### src/rtl/ap_ctrl_chain_driver.sv
// ap_ctrl_chain initiator: launches commanded transactions into a kernel
// and emits one latency record per completion. Option: AP_CTRL_DRV_TIMEOUT_EN.
module ap_ctrl_chain_driver #(
  parameter int TXN_W   = 16,
  parameter int CNT_W   = 32,
  parameter int MAX_OUT = 4
`ifdef AP_CTRL_DRV_TIMEOUT_EN
  ,
  parameter int TIMEOUT_CYC = 100000
`endif
) (
  input  logic             ap_clk,
  input  logic             ap_rst,
  input  logic             cmd_valid,
  output logic             cmd_ready,
  input  logic [TXN_W-1:0] cmd_count,
  output logic             dut_ap_start,
  input  logic             dut_ap_ready,
  input  logic             dut_ap_done,
  output logic             dut_ap_continue,
  output logic             rec_valid,
  input  logic             rec_ready,
  output logic [TXN_W-1:0] rec_index,
  output logic [CNT_W-1:0] rec_latency,
  output logic             busy,
  output logic             done_pulse,
  output logic             proto_err
`ifdef AP_CTRL_DRV_TIMEOUT_EN
  ,
  output logic             timeout
`endif
);

  localparam int PTR_W = (MAX_OUT > 1) ? $clog2(MAX_OUT) : 1;
  localparam int OUT_W = $clog2(MAX_OUT + 1);

  typedef enum logic [1:0] {
    S_IDLE,
    S_RUN,
    S_FINISH
  } state_e;

  state_e            state_q, state_d;
  logic [TXN_W-1:0]  count_q, count_d;
  logic [TXN_W-1:0]  launched_q, launched_d;
  logic [TXN_W-1:0]  completed_q, completed_d;
  logic [OUT_W-1:0]  outst_q, outst_d;
  logic [CNT_W-1:0]  cyc_q, cyc_d;
  logic [PTR_W-1:0]  wr_ptr_q, wr_ptr_d;
  logic [PTR_W-1:0]  rd_ptr_q, rd_ptr_d;
  logic [CNT_W-1:0]  fifo_q [MAX_OUT];
  logic [CNT_W-1:0]  fifo_d [MAX_OUT];
  logic              rec_valid_q, rec_valid_d;
  logic [TXN_W-1:0]  rec_index_q, rec_index_d;
  logic [CNT_W-1:0]  rec_latency_q, rec_latency_d;
  logic              proto_err_q, proto_err_d;
`ifdef AP_CTRL_DRV_TIMEOUT_EN
  logic              timeout_q, timeout_d;
  logic [CNT_W-1:0]  wd_q, wd_d;
`endif

  logic acc;
  logic dn;
  logic cmd_acc;

  function automatic logic [PTR_W-1:0] ptr_inc(input logic [PTR_W-1:0] p);
    return (p == PTR_W'(MAX_OUT - 1)) ? '0 : p + 1'b1;
  endfunction

  assign cmd_ready       = (state_q == S_IDLE);
  assign busy            = (state_q != S_IDLE);
  assign done_pulse      = (state_q == S_FINISH);
  assign dut_ap_start    = (state_q == S_RUN) &&
                           (launched_q < count_q) &&
                           (outst_q < OUT_W'(MAX_OUT));
  assign dut_ap_continue = busy && (!rec_valid_q || rec_ready);
  assign acc             = dut_ap_start && dut_ap_ready;
  assign dn              = dut_ap_done && dut_ap_continue && (outst_q != '0);
  assign cmd_acc         = cmd_valid && cmd_ready;
  assign rec_valid       = rec_valid_q;
  assign rec_index       = rec_index_q;
  assign rec_latency     = rec_latency_q;
  assign proto_err       = proto_err_q;
`ifdef AP_CTRL_DRV_TIMEOUT_EN
  assign timeout         = timeout_q;
`endif

  // Next-state: timestamp FIFO, counters, record register and FSM.
  always_comb begin
    state_d       = state_q;
    count_d       = count_q;
    launched_d    = launched_q;
    completed_d   = completed_q;
    outst_d       = outst_q;
    cyc_d         = cyc_q + 1'b1;
    wr_ptr_d      = wr_ptr_q;
    rd_ptr_d      = rd_ptr_q;
    fifo_d        = fifo_q;
    rec_valid_d   = rec_valid_q;
    rec_index_d   = rec_index_q;
    rec_latency_d = rec_latency_q;
    proto_err_d   = proto_err_q;
`ifdef AP_CTRL_DRV_TIMEOUT_EN
    timeout_d     = timeout_q;
    wd_d          = wd_q;
`endif

    if (dut_ap_done && (outst_q == '0)) proto_err_d = 1'b1;

    if (acc) begin
      fifo_d[wr_ptr_q] = cyc_q;
      wr_ptr_d         = ptr_inc(wr_ptr_q);
      launched_d       = launched_q + 1'b1;
    end

    if (dn) begin
      rd_ptr_d      = ptr_inc(rd_ptr_q);
      rec_latency_d = cyc_q - fifo_q[rd_ptr_q];
      rec_index_d   = completed_q;
      rec_valid_d   = 1'b1;
      completed_d   = completed_q + 1'b1;
    end else if (rec_ready) begin
      rec_valid_d = 1'b0;
    end

    if (acc && !dn) outst_d = outst_q + 1'b1;
    else if (!acc && dn) outst_d = outst_q - 1'b1;

    unique case (state_q)
      S_IDLE: begin
        if (cmd_acc) begin
          count_d     = cmd_count;
          launched_d  = '0;
          completed_d = '0;
          outst_d     = '0;
          wr_ptr_d    = '0;
          rd_ptr_d    = '0;
`ifdef AP_CTRL_DRV_TIMEOUT_EN
          timeout_d   = 1'b0;
          wd_d        = '0;
`endif
          state_d     = (cmd_count == '0) ? S_FINISH : S_RUN;
        end
      end
      S_RUN: begin
        if ((completed_q == count_q) && !rec_valid_q) state_d = S_FINISH;
`ifdef AP_CTRL_DRV_TIMEOUT_EN
        if (acc || dn) begin
          wd_d = '0;
        end else begin
          wd_d = wd_q + 1'b1;
          if (wd_q == CNT_W'(TIMEOUT_CYC - 1)) begin
            timeout_d = 1'b1;
            state_d   = S_FINISH;
          end
        end
`endif
      end
      S_FINISH: state_d = S_IDLE;
      default:  state_d = S_IDLE;
    endcase
  end

  // State register with synchronous reset.
  always_ff @(posedge ap_clk) begin
    if (ap_rst) begin
      state_q       <= S_IDLE;
      count_q       <= '0;
      launched_q    <= '0;
      completed_q   <= '0;
      outst_q       <= '0;
      cyc_q         <= '0;
      wr_ptr_q      <= '0;
      rd_ptr_q      <= '0;
      fifo_q        <= '{default: '0};
      rec_valid_q   <= 1'b0;
      rec_index_q   <= '0;
      rec_latency_q <= '0;
      proto_err_q   <= 1'b0;
`ifdef AP_CTRL_DRV_TIMEOUT_EN
      timeout_q     <= 1'b0;
      wd_q          <= '0;
`endif
    end else begin
      state_q       <= state_d;
      count_q       <= count_d;
      launched_q    <= launched_d;
      completed_q   <= completed_d;
      outst_q       <= outst_d;
      cyc_q         <= cyc_d;
      wr_ptr_q      <= wr_ptr_d;
      rd_ptr_q      <= rd_ptr_d;
      fifo_q        <= fifo_d;
      rec_valid_q   <= rec_valid_d;
      rec_index_q   <= rec_index_d;
      rec_latency_q <= rec_latency_d;
      proto_err_q   <= proto_err_d;
`ifdef AP_CTRL_DRV_TIMEOUT_EN
      timeout_q     <= timeout_d;
      wd_q          <= wd_d;
`endif
    end
  end

endmodule

### config.mk
export PLATFORM = ihp-sg13g2
export DESIGN_NAME = ap_ctrl_chain_driver
export DESIGN_NICKNAME = d
export VERILOG_FILES = /design/src/rtl/ap_ctrl_chain_driver.sv
export SDC_FILE = /design/constraint.sdc
export NUM_CORES = 1
export LEC_CHECK = 0
export BUFFER_PORTS_ARGS = -buffer_cell sg13g2_buf_2
export CAP_MARGIN = 20
export CORE_MARGIN = 20
export CORE_UTILIZATION = 50
export DETAILED_ROUTE_END_ITERATION = 6
export GPL_TIMING_DRIVEN = 0
export PLACE_DENSITY = 0.67
export SYNTH_ARGS = -nofsm -noshare
export SYNTH_HDL_FRONTEND = slang
export SYNTH_SLANG_ARGS = --single-unit
### constraint.sdc
create_clock -name ap_clk -period 4.1 [get_ports ap_clk]
set_input_delay 0.82 -clock ap_clk [delete_from_list [all_inputs] [get_ports ap_clk]]
set_output_delay 0.82 -clock ap_clk [all_outputs]
set_load 0.05 [all_outputs]
Yosys cells after proc, flatten, opt, wreduce, memory -nomap -nowiden
Index checks and enable logic that the tools add are counted.

word-level totals
  flip-flop bits (word level) = 267
  bits in latches = 0
  bits in writable memories = 0
  ROM bits = 0
  input bits = 22
  output and inout port bits = 55
  word-level logic and storage cells = 92
  memories = 0

cells by class
  $add $sub $neg = 8
  multipliers = 0
  div/mod/pow operators = 0
  magnitude comparators = 5
  eq/ne operators = 7
  shifts and indexed selects = 0
  mux-type cells = 30
  bitwise operators = 2
  reduce and logical (&&, ||, !) cells = 24

operators by type and width
  operator                                                number
  bitwise mux 128 bit                                     1
  two-way mux 16 bit                                      6
  two-way mux 32 bit                                      3
  binary-select mux 32 bit (select 2 bit)                 1
  demux 32 bit (select 2 bit)                             1
  adder 16 x 1 -> 16 bit (second input constant)          2
  adder 32 x 1 -> 32 bit (second input constant)          1
  subtractor 32 bit                                       1
  two-way mux 2 bit                                       11
  == test 16 bit                                          1
  logical NOT 16 bit                                      1
  less-than comparator 16 bit                             1
  logical AND 1 bit                                       12
  two-way mux 3 bit                                       4
  == test 2 bit (second input constant)                   3
  >= comparator 3 bit (second input constant)             2
  inverter 2 -> 3 bit                                     2
  adder 2 x 1 -> 2 bit (second input constant)            2
  inequality test 2 x 1 -> 1 bit (second input constant)  2
  one-hot mux 2 bit (2 select lines)                      1
  AND reduction 2 bit                                     2
  nonzero test 2 bit                                      2
  adder 3 x 1 -> 3 bit (second input constant)            1
  logical NOT 1 bit                                       3
  9 further kinds                                         10

Depth between registers and ports, before layout
Gate-level depths: netlist (run 1).

  depth in word-level cells = 10
  depth in mapped cells = 17
  depth with buffers taken out = 12

Worst setup path before layout (run 1)
No wires, ideal clock.

  path type = input-to-reg
  start = in rec_ready
  end = reg completed_q[15]
  setup time = 0.122 ns
  arrival = 2.545 ns
  required time = 3.978 ns
  setup slack = 1.433 ns
  stages on the path = 12
  buffers on the path = 1
  cells stage by stage = nor2b_1 nor2_1 and2_1 buf_1 nand2_1 nor3_1 and4_1 and3_1 and2_1 nand3_1 xor2_1 nor2_1

on the way
  word-level cells in the longest chain between the ends = 7

RTL lines
  element                              line  text
  start: declaration                   22    input logic rec_ready,
  logical OR 1 bit (*)                 76    assign dut_ap_continue = busy && (!rec_valid_q || rec_ready);
  logical AND 1 bit (*)                76
  via dut_ap_continue                  20    output logic dut_ap_continue,
  logical AND 1 bit (*) (2 in series)  78    assign dn = dut_ap_done && dut_ap_continue && (outst_q != '0);
  two-way mux 16 bit (*)               116   if (dn) begin
  two-way mux 16 bit                   131   if (cmd_acc) begin
  two-way mux 16 bit (*)               129   unique case (state_q)
  end signal: assignment               188   completed_q <= completed_d;
  end: declaration                     46    logic [TXN_W-1:0] completed_q, completed_d;

Mark *: on every way through the listed nets, which the timed path passes. The rest lies on a longest branch.
A chain may end at the register's enable or synchronous reset.

Final worst setup path (run 1)
  start = reg rd_ptr_q[1]
  end = reg rec_latency_q[31] (netlist: rec_latency[31])

on the way
  word-level cells in the longest chain between the ends = 5

RTL lines
  element                                                 line  text
  start: declaration                                      50    logic [PTR_W-1:0] rd_ptr_q, rd_ptr_d;
  start signal: assignment                                192   rd_ptr_q <= rd_ptr_d;
  inverter 2 -> 3 bit (implied by the code)               118   rec_latency_d = cyc_q - fifo_q[rd_ptr_q];
  binary-select mux 32 bit (select 2 bit)                 118
  two-way mux 32 bit (implied by the code) (2 in series)  118
  subtractor 32 bit                                       118
  end signal: assignment                                  196   rec_latency_q <= rec_latency_d;
  end: declaration                                        55    logic [CNT_W-1:0] rec_latency_q, rec_latency_d;

No other way between the ends. The select of a mux whose other input is x is not followed.

==> results of run 1 <==
## routing by layer
layer   up-vias  track usage  part of all wire
Metal3      319       0.1697              0.44
Metal4        9     0.007538             0.050
Metal5        -            0            0.0012
Metal2     5727       0.2614              0.51
Metal1     6441            -                 -
## sequential cells by signal (all words and copies together), names as in the netlist
| signal | flops |
|---|---|
| completed_q | 16 |
| count_q | 16 |
| cyc_q | 32 |
| fifo_q | 128 |
| launched_q | 16 |
| outst_q | 3 |
| proto_err | 1 |
| rd_ptr_q | 2 |
| rec_index | 16 |
| rec_latency | 32 |
| rec_valid | 1 |
| state_q | 2 |
| wr_ptr_q | 2 |
## report_power, final
part	total (mW)	switching [mW]	internal, mW
sequential	3.57	0.0164	3.56
combinational	0.300	0.200	0.0996
clock	2.43	0.826	1.61
## stage by stage
stage | hold WS [ps] | util | setup WS [ps]
after floorplan | 257.5 | - | 1433
after global placement | 269.7 | 0.5622 | 1190
after detailed placement | 276.4 | 0.5749 | 850.2
after CTS | 284.9 | 0.6143 | 834.7
after global routing | 301.2 | 0.6143 | 617.5
final | 289.8 | 0.6143 | 769.0
## worst register-to-register path, delay by kind of cell (launching register included)
family / cells / stage delay, ps
flip-flops: 1 / 190
buffers and inverters: 6 / 1330
AND/OR/NAND/NOR: 5 / 610
AO/OA/AOI/OAI: 5 / 710
multiplexers: 1 / 360
## cell families (layout without fill, tap and decap cells)
logic type / count (synthesis) / count (layout)
and+or+nand+nor: 736 / 736
buffers and inverters: 194 / 411
AOI/OAI and AO/OA: 266 / 266
xor gates and xnor gates: 120 / 120
other: 1 / 267
muxes: 67 / 67
DFF: 267 / 267
## cell usage after synthesis, drive strengths merged (2+ instances only)
cell | count | area, um^2
nand2 | 304 | 2206
dfrbpq | 267 | 13080
a21oi | 186 | 1687
nor2 | 139 | 1009
buf | 135 | 1312
xnor2 | 95 | 1379
nand2b | 63 | 571.5
nor2b | 62 | 566.1
inv | 59 | 326.6
o21ai | 44 | 399.2
nor3 | 38 | 359.3
mux2 | 35 | 635.0
nand3 | 34 | 308.4
mux4 | 32 | 1219
nand4 | 28 | 304.8
xor2 | 25 | 362.9
and2 | 19 | 172.4
nor4 | 19 | 228.6
a21o | 15 | 190.5
a221oi | 11 | 159.7
a22oi | 10 | 108.5
nand3b | 9 | 114.3
or2 | 8 | 72.58
or3 | 8 | 101.6
and3 | 3 | 38.10
and4 | 2 | 29.03
## area by class of cell
| type | count | area (um^2) | share of cell area |
|---|---|---|---|
| plain buffers | 135 | 1312 | 0.04061 |
| clock buffers | 50 | 2072 | 0.06415 |
| inverters | 59 | 326.6 | 0.01011 |
| multi-input cells | 1189 | 12220 | 0.3784 |
| flip-flops and latches | 267 | 13080 | 0.4050 |
| tie cells | 267 | 1938 | 0.05999 |
| repair buffers | 167 | 1348 | 0.04174 |
## final timing paths
check / start / endpoint
worst min register to register: state_q[1] / state_q[1]
worst min-delay path: state_q[1] / state_q[1]
worst max register to register: rd_ptr_q[1] / rec_latency[31]
worst max-delay path: rd_ptr_q[1] / rec_latency[31]
==> impl_summary.md, run 1 <==
Die
Row generation in the floorplan step produced 60 rows. The core region is 0.05258 mm^2. The die extent in y is 272.2 um. The initial cell density of the core is 0.5125.

The width of the die is around 270 um. During tapcell insertion the tool placed 0 well taps. 77 I/O pins were placed.

The die area is approximately 0.074 mm^2.

Detailed routing
For this block, wires on Metal2 add up to about 31 mm. Once detail routing completed, the nets flagged for antenna violations numbered 0. The wire length reported by the detailed router is 60.83 mm.

In the routed layout, each cell is associated on average with a via count of a little under 6. The iteration count of the initial detailed-routing pass is 5. The via count of the routed design is approximately 12000.

The routed design uses around 27 mm of Metal3 wire. Summed over all nets, wire length on Metal4 after detailed routing comes to slightly above 3 mm. The detailed router's first-iteration violation count is 677. The post-detailed-route wirelength per cell is roughly 29 um. The post-route DRC violation count is 0.

STA
Setup total negative slack on the finished layout was measured at 0 ps. The part of the cycle the worst path needs is 0.8124. The maximum clock frequency is approximately 300 MHz. The final clock skew is ~11 ps. The max-fanout violation count is 0. Setup repair after global routing left no endpoint under its margin. Measured against its own limit, the worst slew margin works out to 0.7920. At the pin with the least slew margin, the transition time is between 500 and 600 ps. The total count of max-transition violations in the final report is 0. The clock period minus worst slack is 3331 ps.

The number of setup violations in the final report is 0. The final number of hold-violating endpoints is 0.

Synthesis
Dividing the synthesized area by the synthesized cell count gives between 15 and 20 um^2. For this run, the leading register cell type out of synthesis is sg13g2_dfrbpq_1. The share of the Yosys chip area taken by registers is 0.4854. The simple logic cell fraction of the synthesized area is 0.2257. The count of cell types in the netlist is 36. Of the total synthesized cell area, the portion taken by XOR and XNOR cells is 0.06463. After synthesis the cells add up to between 0.02 and 0.03 mm^2. The largest family of logic cells by synthesized area is simple AND/OR/NAND/NOR gates. The synthesized-area fraction occupied by ao, oa, aoi and oai cells is 0.09445. The portion of synthesized area spent on multiplexers is 0.06881. The number of warnings issued by yosys is 1.

In the synthesized netlist, the number of instances is 1651. The synthesized flop and latch total is ~270.

Pwr
The analysis attributes to cell leakage a power of ~1400 nW. For this design the ratio of total power to cell area is 195.3 mW/mm^2. Total power for the finished layout comes to about 6.3 mW.

The largest vdd supply drop is between 0.003 and 0.004 V.

CTS
The total of hold buffers inserted after clock tree synthesis is 0. The number of H-tree branching levels is 3. The clock passes through at most 3 buffers. Post-CTS timing repair inserted 0 buffers for setup. The CTS sink count is roughly 270. Counting the buffers created by CTS gives 43. For the worst-skew pair, the clock arrives at the later sink with an insertion delay of roughly 310 ps.

The clock tree root buffer cell is sg13g2_buf_8. TritonCTS built the clock tree. Once the clock tree was built, the resizer swapped 0 gates to a different size.

The clock slew seen by the registers of the worst setup and hold paths is about 30 ps.

Global routing
For this run, the total global-route usage over all layers was measured as 0.1071. The number of global-route vias before repair came to 12560. The maximum number of pins on one net before global-route repair is 9. The global-route congestion overflow total is 0.

The initial antenna violation count is 0. The first-pass GRT wire length is 90.99 mm.

Placed design
Routability-driven placement finished with a final weighted congestion of between 0.4 and 0.5. In this run, placement finished with an instance count of approximately 2100. The cell area reported after detailed placement is ~0.030 mm^2.

The post-DP HPWL is 47.29 mm. Buffers placed on the I/O ports in this run total between 70 and 80.

Setup path
STA classifies the critical path startpoint as a flip-flop. The family with the most delay on the worst path is buffers and inverters. Traced cell by cell, the critical path runs through buf_8, buf_8, buf_1, buf_2, buf_1, mux4_1, nand2b_1, a221oi_1, nor2_1, o21ai_1, a21oi_1, o21ai_1, nand4_1, buf_2, a21oi_1, nor4_1, nor4_1. The required time of the critical path is between 4000 and 5000 ps. The highest fanout seen on the critical path is 8.

The critical path crosses 17 cells after its start point. The count of buffering cells on the critical path with inverters included is 6. The setup slack of the most critical reg-to-reg path is 770 ps. Measured in cells, the most critical reg-to-reg path has a length of 17. The worst setup path is captured at a flip-flop.

The largest single stage delay on the critical path is around 400 ps. The worst setup path is of the flip-flop to flip-flop kind. The arrival time at the worst endpoint is between 3000 and 4000 ps. Among all stages on the critical path, the largest delay is contributed by sg13g2_buf_1.

Cells and area
Of the cells placed in the final design, the portion with a size suffix greater than 1 is 0.08247. The final non-filler cell total is approximately 2100. The top cell types in the final layout, fill and taps aside, are sg13g2_nand2_1, sg13g2_dfrbpq_1, sg13g2_tiehi, sg13g2_a21oi_1, sg13g2_buf_1. The total of fill cells in the finished design is between 2000 and 3000. The most common cell after layout, fill and taps aside is sg13g2_nand2_1.

The repair_antennas step left the layout with diodes totalling 0. Once layout is done, the placed cells without fillers occupy between 0.03 and 0.04 mm^2. The final-stage net count is 2151. Compared with the post-synthesis result, the final layout area differs by 19.85%.

Hold path
The path class of the tightest hold or removal check is flip-flop to flip-flop. Counting instances, the worst hold path has a depth of 1.

Outcome
The run finished with clean final reports.

Flow run
The total of max-cap violations is 0.
No activity file was read; power rests on OpenSTA's default activity.
==> inputs of run 2 (changes only) <==
==> constraint.sdc (replaced) <==
create_clock -name ap_clk -period 3.3 [get_ports ap_clk]
set_input_delay 0.66 -clock ap_clk [delete_from_list [all_inputs] [get_ports ap_clk]]
set_output_delay 0.66 -clock ap_clk [all_outputs]
set_load 0.05 [all_outputs]
==> run 2 against run 1 <==
  * Count of clock-buffer cells in the layout is the same
  * Clock skew about the same
  * Power increased by 24%
  * Cell area about the same
  * Via count is essentially flat
  * Clock power is 25% higher
  * Critical endpoint unchanged
  * Non-clock buffer count stayed put
  * Cell count is the same
  * Wire length hardly changed
  * Sequential share of layout area about the same
  * Maximum frequency up 6.8%
==> impl_summary.md, run 2 (synthesis gave the netlist of run 1 again) <==
Outcome
Run status: completed (unchanged).

Setup path
The arrival time at the worst endpoint is 3280 ps (was 3490 ps). The highest fanout seen on the critical path was 8 (unchanged). The required time of the critical path is 3460 ps (was 4260 ps). Critical Path, Cell by Cell: buf_8, buf_8, buf_2, buf_2, buf_1, mux4_1, nand2b_1, a221oi_1, nor2_1, o21ai_1, a21oi_1, o21ai_1, nand4_1, buf_2, a21oi_1, nor4_1, nor4_1 (was buf_8, buf_8, buf_1, buf_2, buf_1, mux4_1, nand2b_1, a221oi_1, nor2_1, o21ai_1, a21oi_1, o21ai_1, nand4_1, buf_2, a21oi_1, nor4_1, nor4_1).

Among the stages of the critical path, the cell type that occurs most often is sg13g2_buf_2. The setup slack of the most critical reg-to-reg path is 180 ps (was 770 ps). The number of cells traversed by the worst register-to-register path came to 17 (unchanged). The slowest cell on the critical path is sg13g2_buf_1 (unchanged). The count of buffering cells on the critical path with inverters included was 6 (unchanged).

The highest cell delay on the worst timing path came to 370 ps (was 400 ps). The kind of start point of the critical path is a flip-flop (unchanged). The category of the worst setup path capture point is a flip-flop (unchanged). The end of the worst register-to-register path is rec_latency[31] (unchanged). The launch point of the worst reg-to-reg path is rd_ptr_q[1] (unchanged).

The critical path start-end classification is flip-flop to flip-flop (unchanged). The family with the most delay on the worst path is buffers and inverters (unchanged).

Global routing
The number of global-route vias before repair is 12560 (unchanged). The global-route congestion overflow total is 0 (unchanged). The first-pass GRT wire length is 90.99 mm (unchanged). The initial antenna violation count was 0 (unchanged). The maximum number of pins on one net before global-route repair is 9 (unchanged). The total routing usage reported by global routing came to 0.1071 (unchanged).

Detailed routing
The post-route DRC violation count was 0 (unchanged). The wire length reported by the detailed router is 60.89 mm (was 60.83 mm). The detailed router's first-iteration violation count is 733 (was 677).

The number of vias per cell after detailed routing is 5.855 (was 5.856). The post-detailed-route wirelength per cell is 28.53 um (was 28.50 um). The iteration count of the initial detailed-routing pass was 5 (unchanged).

The via count of the routed design is 12500 (about the same). The remaining antenna violation count is 0 (unchanged).

Die
The number of top-level pins is 77 (unchanged). The die area is 0.07407 mm^2 (unchanged). The width of the die is 272.2 um (unchanged). The placement row count was 60 (unchanged). The core box area came to 0.05258 mm^2 (unchanged). The die extent in y is 272.2 um (unchanged). The total number of tap cells is 0 (unchanged). The initial cell density of the core is 0.5125 (unchanged).

Cells and area
The end-of-flow core utilization is 0.6143 (about the same). The area added between synthesis and finish is 19.86% (was 19.85%). The most common cell after layout, fill and taps aside was sg13g2_nand2_1 (unchanged). The number of antenna cells inserted is 0 (unchanged).

The total of fill cells in the finished design is 2753 (was 2754). The final-stage net count came to 2151 (unchanged). Highest-count cells in the layout ignoring fill and taps: sg13g2_nand2_1, sg13g2_dfrbpq_1, sg13g2_tiehi, sg13g2_a21oi_1, sg13g2_buf_1 (unchanged). The fraction of final layout cells with drive strength greater than 1 is 0.08294 (was 0.08247).

The top register by number of flip-flops is fifo_q (unchanged). The number of flip-flops under the largest register name was 128 (unchanged). The post-layout instance area is 0.03230 mm^2 (about the same).

CTS
The worst-skew pair later-pin latency is 310 ps (about the same). The total of hold buffers inserted after clock tree synthesis is 0 (unchanged). The number of buffers between clock root and the deepest sink is 3 (unchanged).

The clock tree root buffer cell was sg13g2_buf_8 (unchanged). The clock slew seen by the registers of the worst setup and hold paths is 30 ps (about the same). The total CTS buffers is 43 (unchanged). The number of H-tree branching levels came to 3 (unchanged).

The CTS tree was done (unchanged). The CTS sink count is 267 (unchanged).

Placed design
The count of input and output buffers is 75 (unchanged). The cell area reported after detailed placement is 0.03023 mm^2 (unchanged). The post-DP HPWL came to 47.29 mm (unchanged). The weighted congestion at the end of routability-driven global placement is 0.4629 (unchanged).

STA
The clock period minus worst slack came to 3119 ps (was 3331 ps). The part of the cycle the worst path needs is 0.9452 (was 0.8124). The final number of hold-violating endpoints came to 0 (unchanged).

The actual slew at the worst max-slew pin was 477.1 ps (was 521.5 ps). The maximum clock frequency is 320.6 MHz (was 300.2 MHz). The post-route setup TNS was 0 ps (unchanged). The worst slew margin relative to its limit was 0.8097 (was 0.7920).

The max-fanout violation count came to 0 (unchanged). The total count of max-transition violations in the final report is 0 (unchanged). Unrepaired setup endpoints after global routing: no (unchanged). The number of setup violations in the final report is 0 (unchanged). The final clock skew was 11.28 ps (was 11.48 ps).

Hold path
The worst min-delay path category is flip-flop to flip-flop (unchanged). The start point of the worst hold path is state_q[1] (unchanged). The terminating pin of the worst hold path is state_q[1] (unchanged). The instance count along the most critical hold path is 1 (unchanged).

Pwr
The power per cell area is 242.9 mW/mm^2 (was 195.3 mW/mm^2). The largest vdd supply drop is 0.004604 V (was 0.003705 V). The leakage component of the power is 1424 nW (about the same).

Flow run
The total of max-cap violations is 0 (unchanged).
==> run 2: cell types whose count changed in the layout (fill, tap and decap cells not counted) <==
cell / change
sg13g2_buf_1: -1
sg13g2_buf_2: +1
==> run 2: timing repair <==
action                                  in CTS  in global routing
setup buffers                                0                  0
gates resized for setup                      0                  1
endpoints found under the setup margin       0                  4
==> run 2: report_power, final <==
part	internal, mW	switching [mW]
sequential	4.42	0.0205
combinational	0.124	0.250
clock	2.00	1.03
==> run 2: per-layer routing <==
metal,wire length [um],global-route usage
Metal5,62,0
Metal4,2775,0.007538
Metal3,26660,0.1697
Metal2,31390,0.2614
==> run 2: worst reg2reg max path: cells and delay by family (launching register included) <==
kind,cells,stage delay [ps]
buffers and inverters,6,1120
AOI/OAI and AO/OA,5,700
and+or+nand+nor,5,610
muxes,1,360
DFF,1,190
==> run 2: area by class of cell <==
type                       instances  area [um^2]  share of cell area
buffer                           135         1312             0.04061
clock buffer                      50         2072             0.06415
inverter                          59        326.6             0.01011
multi-input combinational       1189        12220              0.3784
sequential                       267        13080              0.4049
tie                              267         1938             0.05999
timing repair buffer             167         1350             0.04179
==> run 2: through the flow <==
| step | power (mW) | std cells | worst slack [ps] | hold WS (ps) |
|---|---|---|---|---|
| finish | 7.845 | 2134 | 180.8 | 285.6 |
| global route | 8.003 | 2134 | 35.68 | 301.2 |
| CTS | 7.843 | 2134 | 34.68 | 284.9 |
| detailed placement | 4.845 | 2084 | 50.17 | 276.4 |
| global placement | 4.816 | 1992 | 389.6 | 269.7 |
| floorplan | 4.713 | 1917 | 669.6 | 257.5 |
==> run 2: worst max-delay path by stage <==
stage	from	to	slack (ps)	depth (start not counted)
6_report	rd_ptr_q[1]	rec_latency[31]	180	17
5_1_grt	rd_ptr_q[1]	rec_latency[31]	40	17
3_5_place_dp	rd_ptr_q[1]	rec_latency[31]	50	17
2_1_floorplan	state_q[0]	completed_q[15]	670	14
4_1_cts	rd_ptr_q[1]	rec_latency[31]	30	17
3_3_place_gp	cyc_q[2]	cyc_q[31]	390	14
==> inputs of run 3 (changes only) <==
--- a/config.mk
+++ b/config.mk
@@ -9,6 +9,7 @@
 export CAP_MARGIN = 20
 export CORE_MARGIN = 20
 export CORE_UTILIZATION = 50
+export CTS_BUF_LIST = sg13g2_buf_8
 export DETAILED_ROUTE_END_ITERATION = 6
 export GPL_TIMING_DRIVEN = 0
 export PLACE_DENSITY = 0.67
==> run 3 against run 2 <==
  * First-iteration DRC count shrank 9.3%
  * Global-route usage shrank 0.11 points
  * Flip-flop and latch count unchanged
  * Highest routed layer unchanged
  * Cell count unchanged
  * Worst setup slack worse by 9.2 ps
  * Core utilization fell by 1.7 points
  * Critical path depth is the same
  * Wire length down 1.1%
==> impl_summary.md, run 3 (synthesis gave the netlist of run 1 again) <==
Detailed routing
The remaining antenna violation count came to 0 (unchanged). The detailed router's first-iteration violation count came to 665 (was 733). The wire length reported by the detailed router came to 60.21 mm (was 60.89 mm).

The post-detailed-route wirelength per cell is 28.22 um (was 28.53 um). The via count of the routed design is 12470 (was 12500). The Metal2 wire length came to 31.12 mm (was 31.39 mm). The post-route DRC violation count is 0 (unchanged). The length of routed Metal3 wiring was 26.55 mm (was 26.66 mm). The number of vias per cell after detailed routing is 5.841 (was 5.855). The routed wire length on Metal4 is 2.502 mm (was 2.775 mm).

The top layer reached by signal wires is Metal5 (unchanged). The iteration count of the initial detailed-routing pass is 5 (unchanged).

Cells and area
The final non-filler cell total is 2134 (unchanged). Highest-count cells in the layout ignoring fill and taps: sg13g2_nand2_1, sg13g2_dfrbpq_1, sg13g2_tiehi, sg13g2_a21oi_1, sg13g2_buf_1 (unchanged). The area added between synthesis and finish is 16.50% (was 19.86%). The most common cell after layout, fill and taps aside is sg13g2_nand2_1 (unchanged). The fraction of final layout cells with drive strength greater than 1 was 0.08294 (unchanged). The total of fill cells in the finished design is 2828 (was 2753). The top register by number of flip-flops is fifo_q (unchanged). The final-stage net count came to 2151 (unchanged). The number of antenna cells inserted is 0 (unchanged). The number of flip-flops under the largest register name is 128 (unchanged).

CTS
The clock tree root buffer cell is sg13g2_buf_8 (unchanged). The number of buffers between clock root and the deepest sink was 3 (unchanged). The number of buffers added for setup after CTS is 0 (unchanged).

The total CTS buffers was 43 (unchanged). The CTS sink count is 267 (unchanged). The CTS tree is done (unchanged). The clock slew seen by the registers of the worst setup and hold paths was 30 ps (about the same). The number of H-tree branching levels was 3 (unchanged). The worst-skew pair later-pin latency is 290 ps (was 310 ps).

Global routing
The number of global-route vias before repair is 12520 (was 12560). The first-pass GRT wire length came to 90.09 mm (was 90.99 mm). The initial antenna violation count is 0 (unchanged).

The global-route congestion overflow total is 0 (unchanged). The total routing usage reported by global routing is 0.1061 (was 0.1071). The maximum number of pins on one net before global-route repair was 9 (unchanged).

Setup path
The number of cells traversed by the worst register-to-register path came to 17 (unchanged). The most repeated library cell on the critical path is sg13g2_buf_2 (unchanged). The kind of start point of the critical path is a flip-flop (unchanged).

The highest fanout seen on the critical path is 8 (unchanged). The slowest cell on the critical path is sg13g2_buf_1 (unchanged). The setup slack of the most critical reg-to-reg path was 170 ps (was 180 ps). The category of the worst setup path capture point is a flip-flop (unchanged). Critical Path, Cell by Cell: buf_8, buf_8, buf_2, buf_2, buf_1, mux4_1, nand2b_1, a221oi_1, nor2_1, o21ai_1, a21oi_1, o21ai_1, nand4_1, buf_2, a21oi_1, nor4_1, nor4_1 (unchanged).

The critical path start-end classification is flip-flop to flip-flop (unchanged). The launch point of the worst reg-to-reg path is rd_ptr_q[1] (unchanged). The highest cell delay on the worst timing path is 380 ps (was 370 ps). The required time of the critical path is 3440 ps (was 3460 ps). The arrival time at the worst endpoint is 3270 ps (was 3280 ps). The end of the worst register-to-register path was rec_latency[31] (unchanged).

Placed design
The weighted congestion at the end of routability-driven global placement is 0.4629 (unchanged). The count of input and output buffers is 75 (unchanged). The post-DP HPWL is 47.29 mm (unchanged). The number of placed instances with taps included was 2084 (unchanged).

Pwr
The leakage component of the power is 1452 nW (was 1424 nW). The total design power is 6.768 mW (was 7.845 mW). The power per cell area came to 215.6 mW/mm^2 (was 242.9 mW/mm^2). The largest vdd supply drop is 0.004521 V (was 0.004604 V).

Die
The core box area is 0.05258 mm^2 (unchanged). The initial cell density of the core was 0.5125 (unchanged). The width of the die is 272.2 um (unchanged). The die extent in y is 272.2 um (unchanged). The die area came to 0.07407 mm^2 (unchanged).

The total number of tap cells was 0 (unchanged). The number of top-level pins is 77 (unchanged). The placement row count is 60 (unchanged).

STA
The max-fanout violation count is 0 (unchanged). The part of the cycle the worst path needs is 0.9480 (was 0.9452). The actual slew at the worst max-slew pin is 505.0 ps (was 477.1 ps).

The total count of max-transition violations in the final report is 0 (unchanged). The post-route setup TNS is 0 ps (unchanged). The final clock skew is 12.18 ps (was 11.28 ps). Unrepaired setup endpoints after global routing: no (unchanged). The maximum clock frequency came to 319.7 MHz (was 320.6 MHz). The number of setup violations in the final report is 0 (unchanged).

The worst slew margin relative to its limit came to 0.7986 (was 0.8097). The final number of hold-violating endpoints was 0 (unchanged). The clock period minus worst slack is 3128 ps (was 3119 ps).

Outcome
Run status: completed (unchanged).

Hold path
The terminating pin of the worst hold path is state_q[1] (unchanged). The start point of the worst hold path is state_q[1] (unchanged). The instance count along the most critical hold path was 1 (unchanged). The worst min-delay path category is flip-flop to flip-flop (unchanged).

Flow run
The total of max-cap violations is 0 (unchanged).
run 3: routing by layer:
layer   vias to the layer above  global-route usage
Metal1                     6434                   -
Metal2                     5714              0.2601
Metal3                      309              0.1688
Metal4                        8            0.005084
Metal5                        -                   0
run 3: area by class of cell:
type / count / area, um^2 / share of cell area
Clock buffer: 49 / 1156 / 0.03681
Multi-Input combinational cell: 1189 / 12220 / 0.3893
Sequential cell: 267 / 13080 / 0.4166
Timing Repair Buffer: 167 / 1350 / 0.04300
Buffer: 135 / 1312 / 0.04178
Clock inverter: 1 / 10.89 / 0.0003467
Inverter: 59 / 326.6 / 0.01040
Tie cell: 267 / 1938 / 0.06172
run 3: how the worst max path moves through the flow:
stage,from,depth (start not counted),slack [ps],to
final,rd_ptr_q[1],17,170,rec_latency[31]
after global routing,rd_ptr_q[1],17,30,rec_latency[31]
after CTS,rd_ptr_q[1],17,30,rec_latency[31]
after detailed placement,rd_ptr_q[1],17,50,rec_latency[31]
after global placement,cyc_q[2],14,390,cyc_q[31]
after floorplan,state_q[0],14,670,completed_q[15]
run 3: critical path: cells and delay by family (launching register included):
kind / cells / cell delay [ps]
compound gates: 5 / 710
buf+inv: 6 / 1120
flops: 1 / 190
mux: 1 / 360
simple gates: 5 / 600
run 3: through the flow:
step	setup slack [ps]	hold slack (ps)	instance area [um^2]	util
after floorplan	669.6	257.5	28880	-
after global placement	389.6	269.7	29560	0.5622
after detailed placement	50.17	276.4	30230	0.5749
after CTS	29.38	287.1	31390	0.5971
after global routing	29.32	303.4	31400	0.5971
final	171.6	289.1	31400	0.5971
run 3: repair_timing:
item,CTS,global route
resized for setup,0,1
setup endpoints to repair,0,4
hold buffers,0,0
run 3: report_power, final:
part / internal [mW] / switching, mW
combinational: 0.124 / 0.249
sequential: 4.41 / 0.0204
clock: 1.10 / 0.866
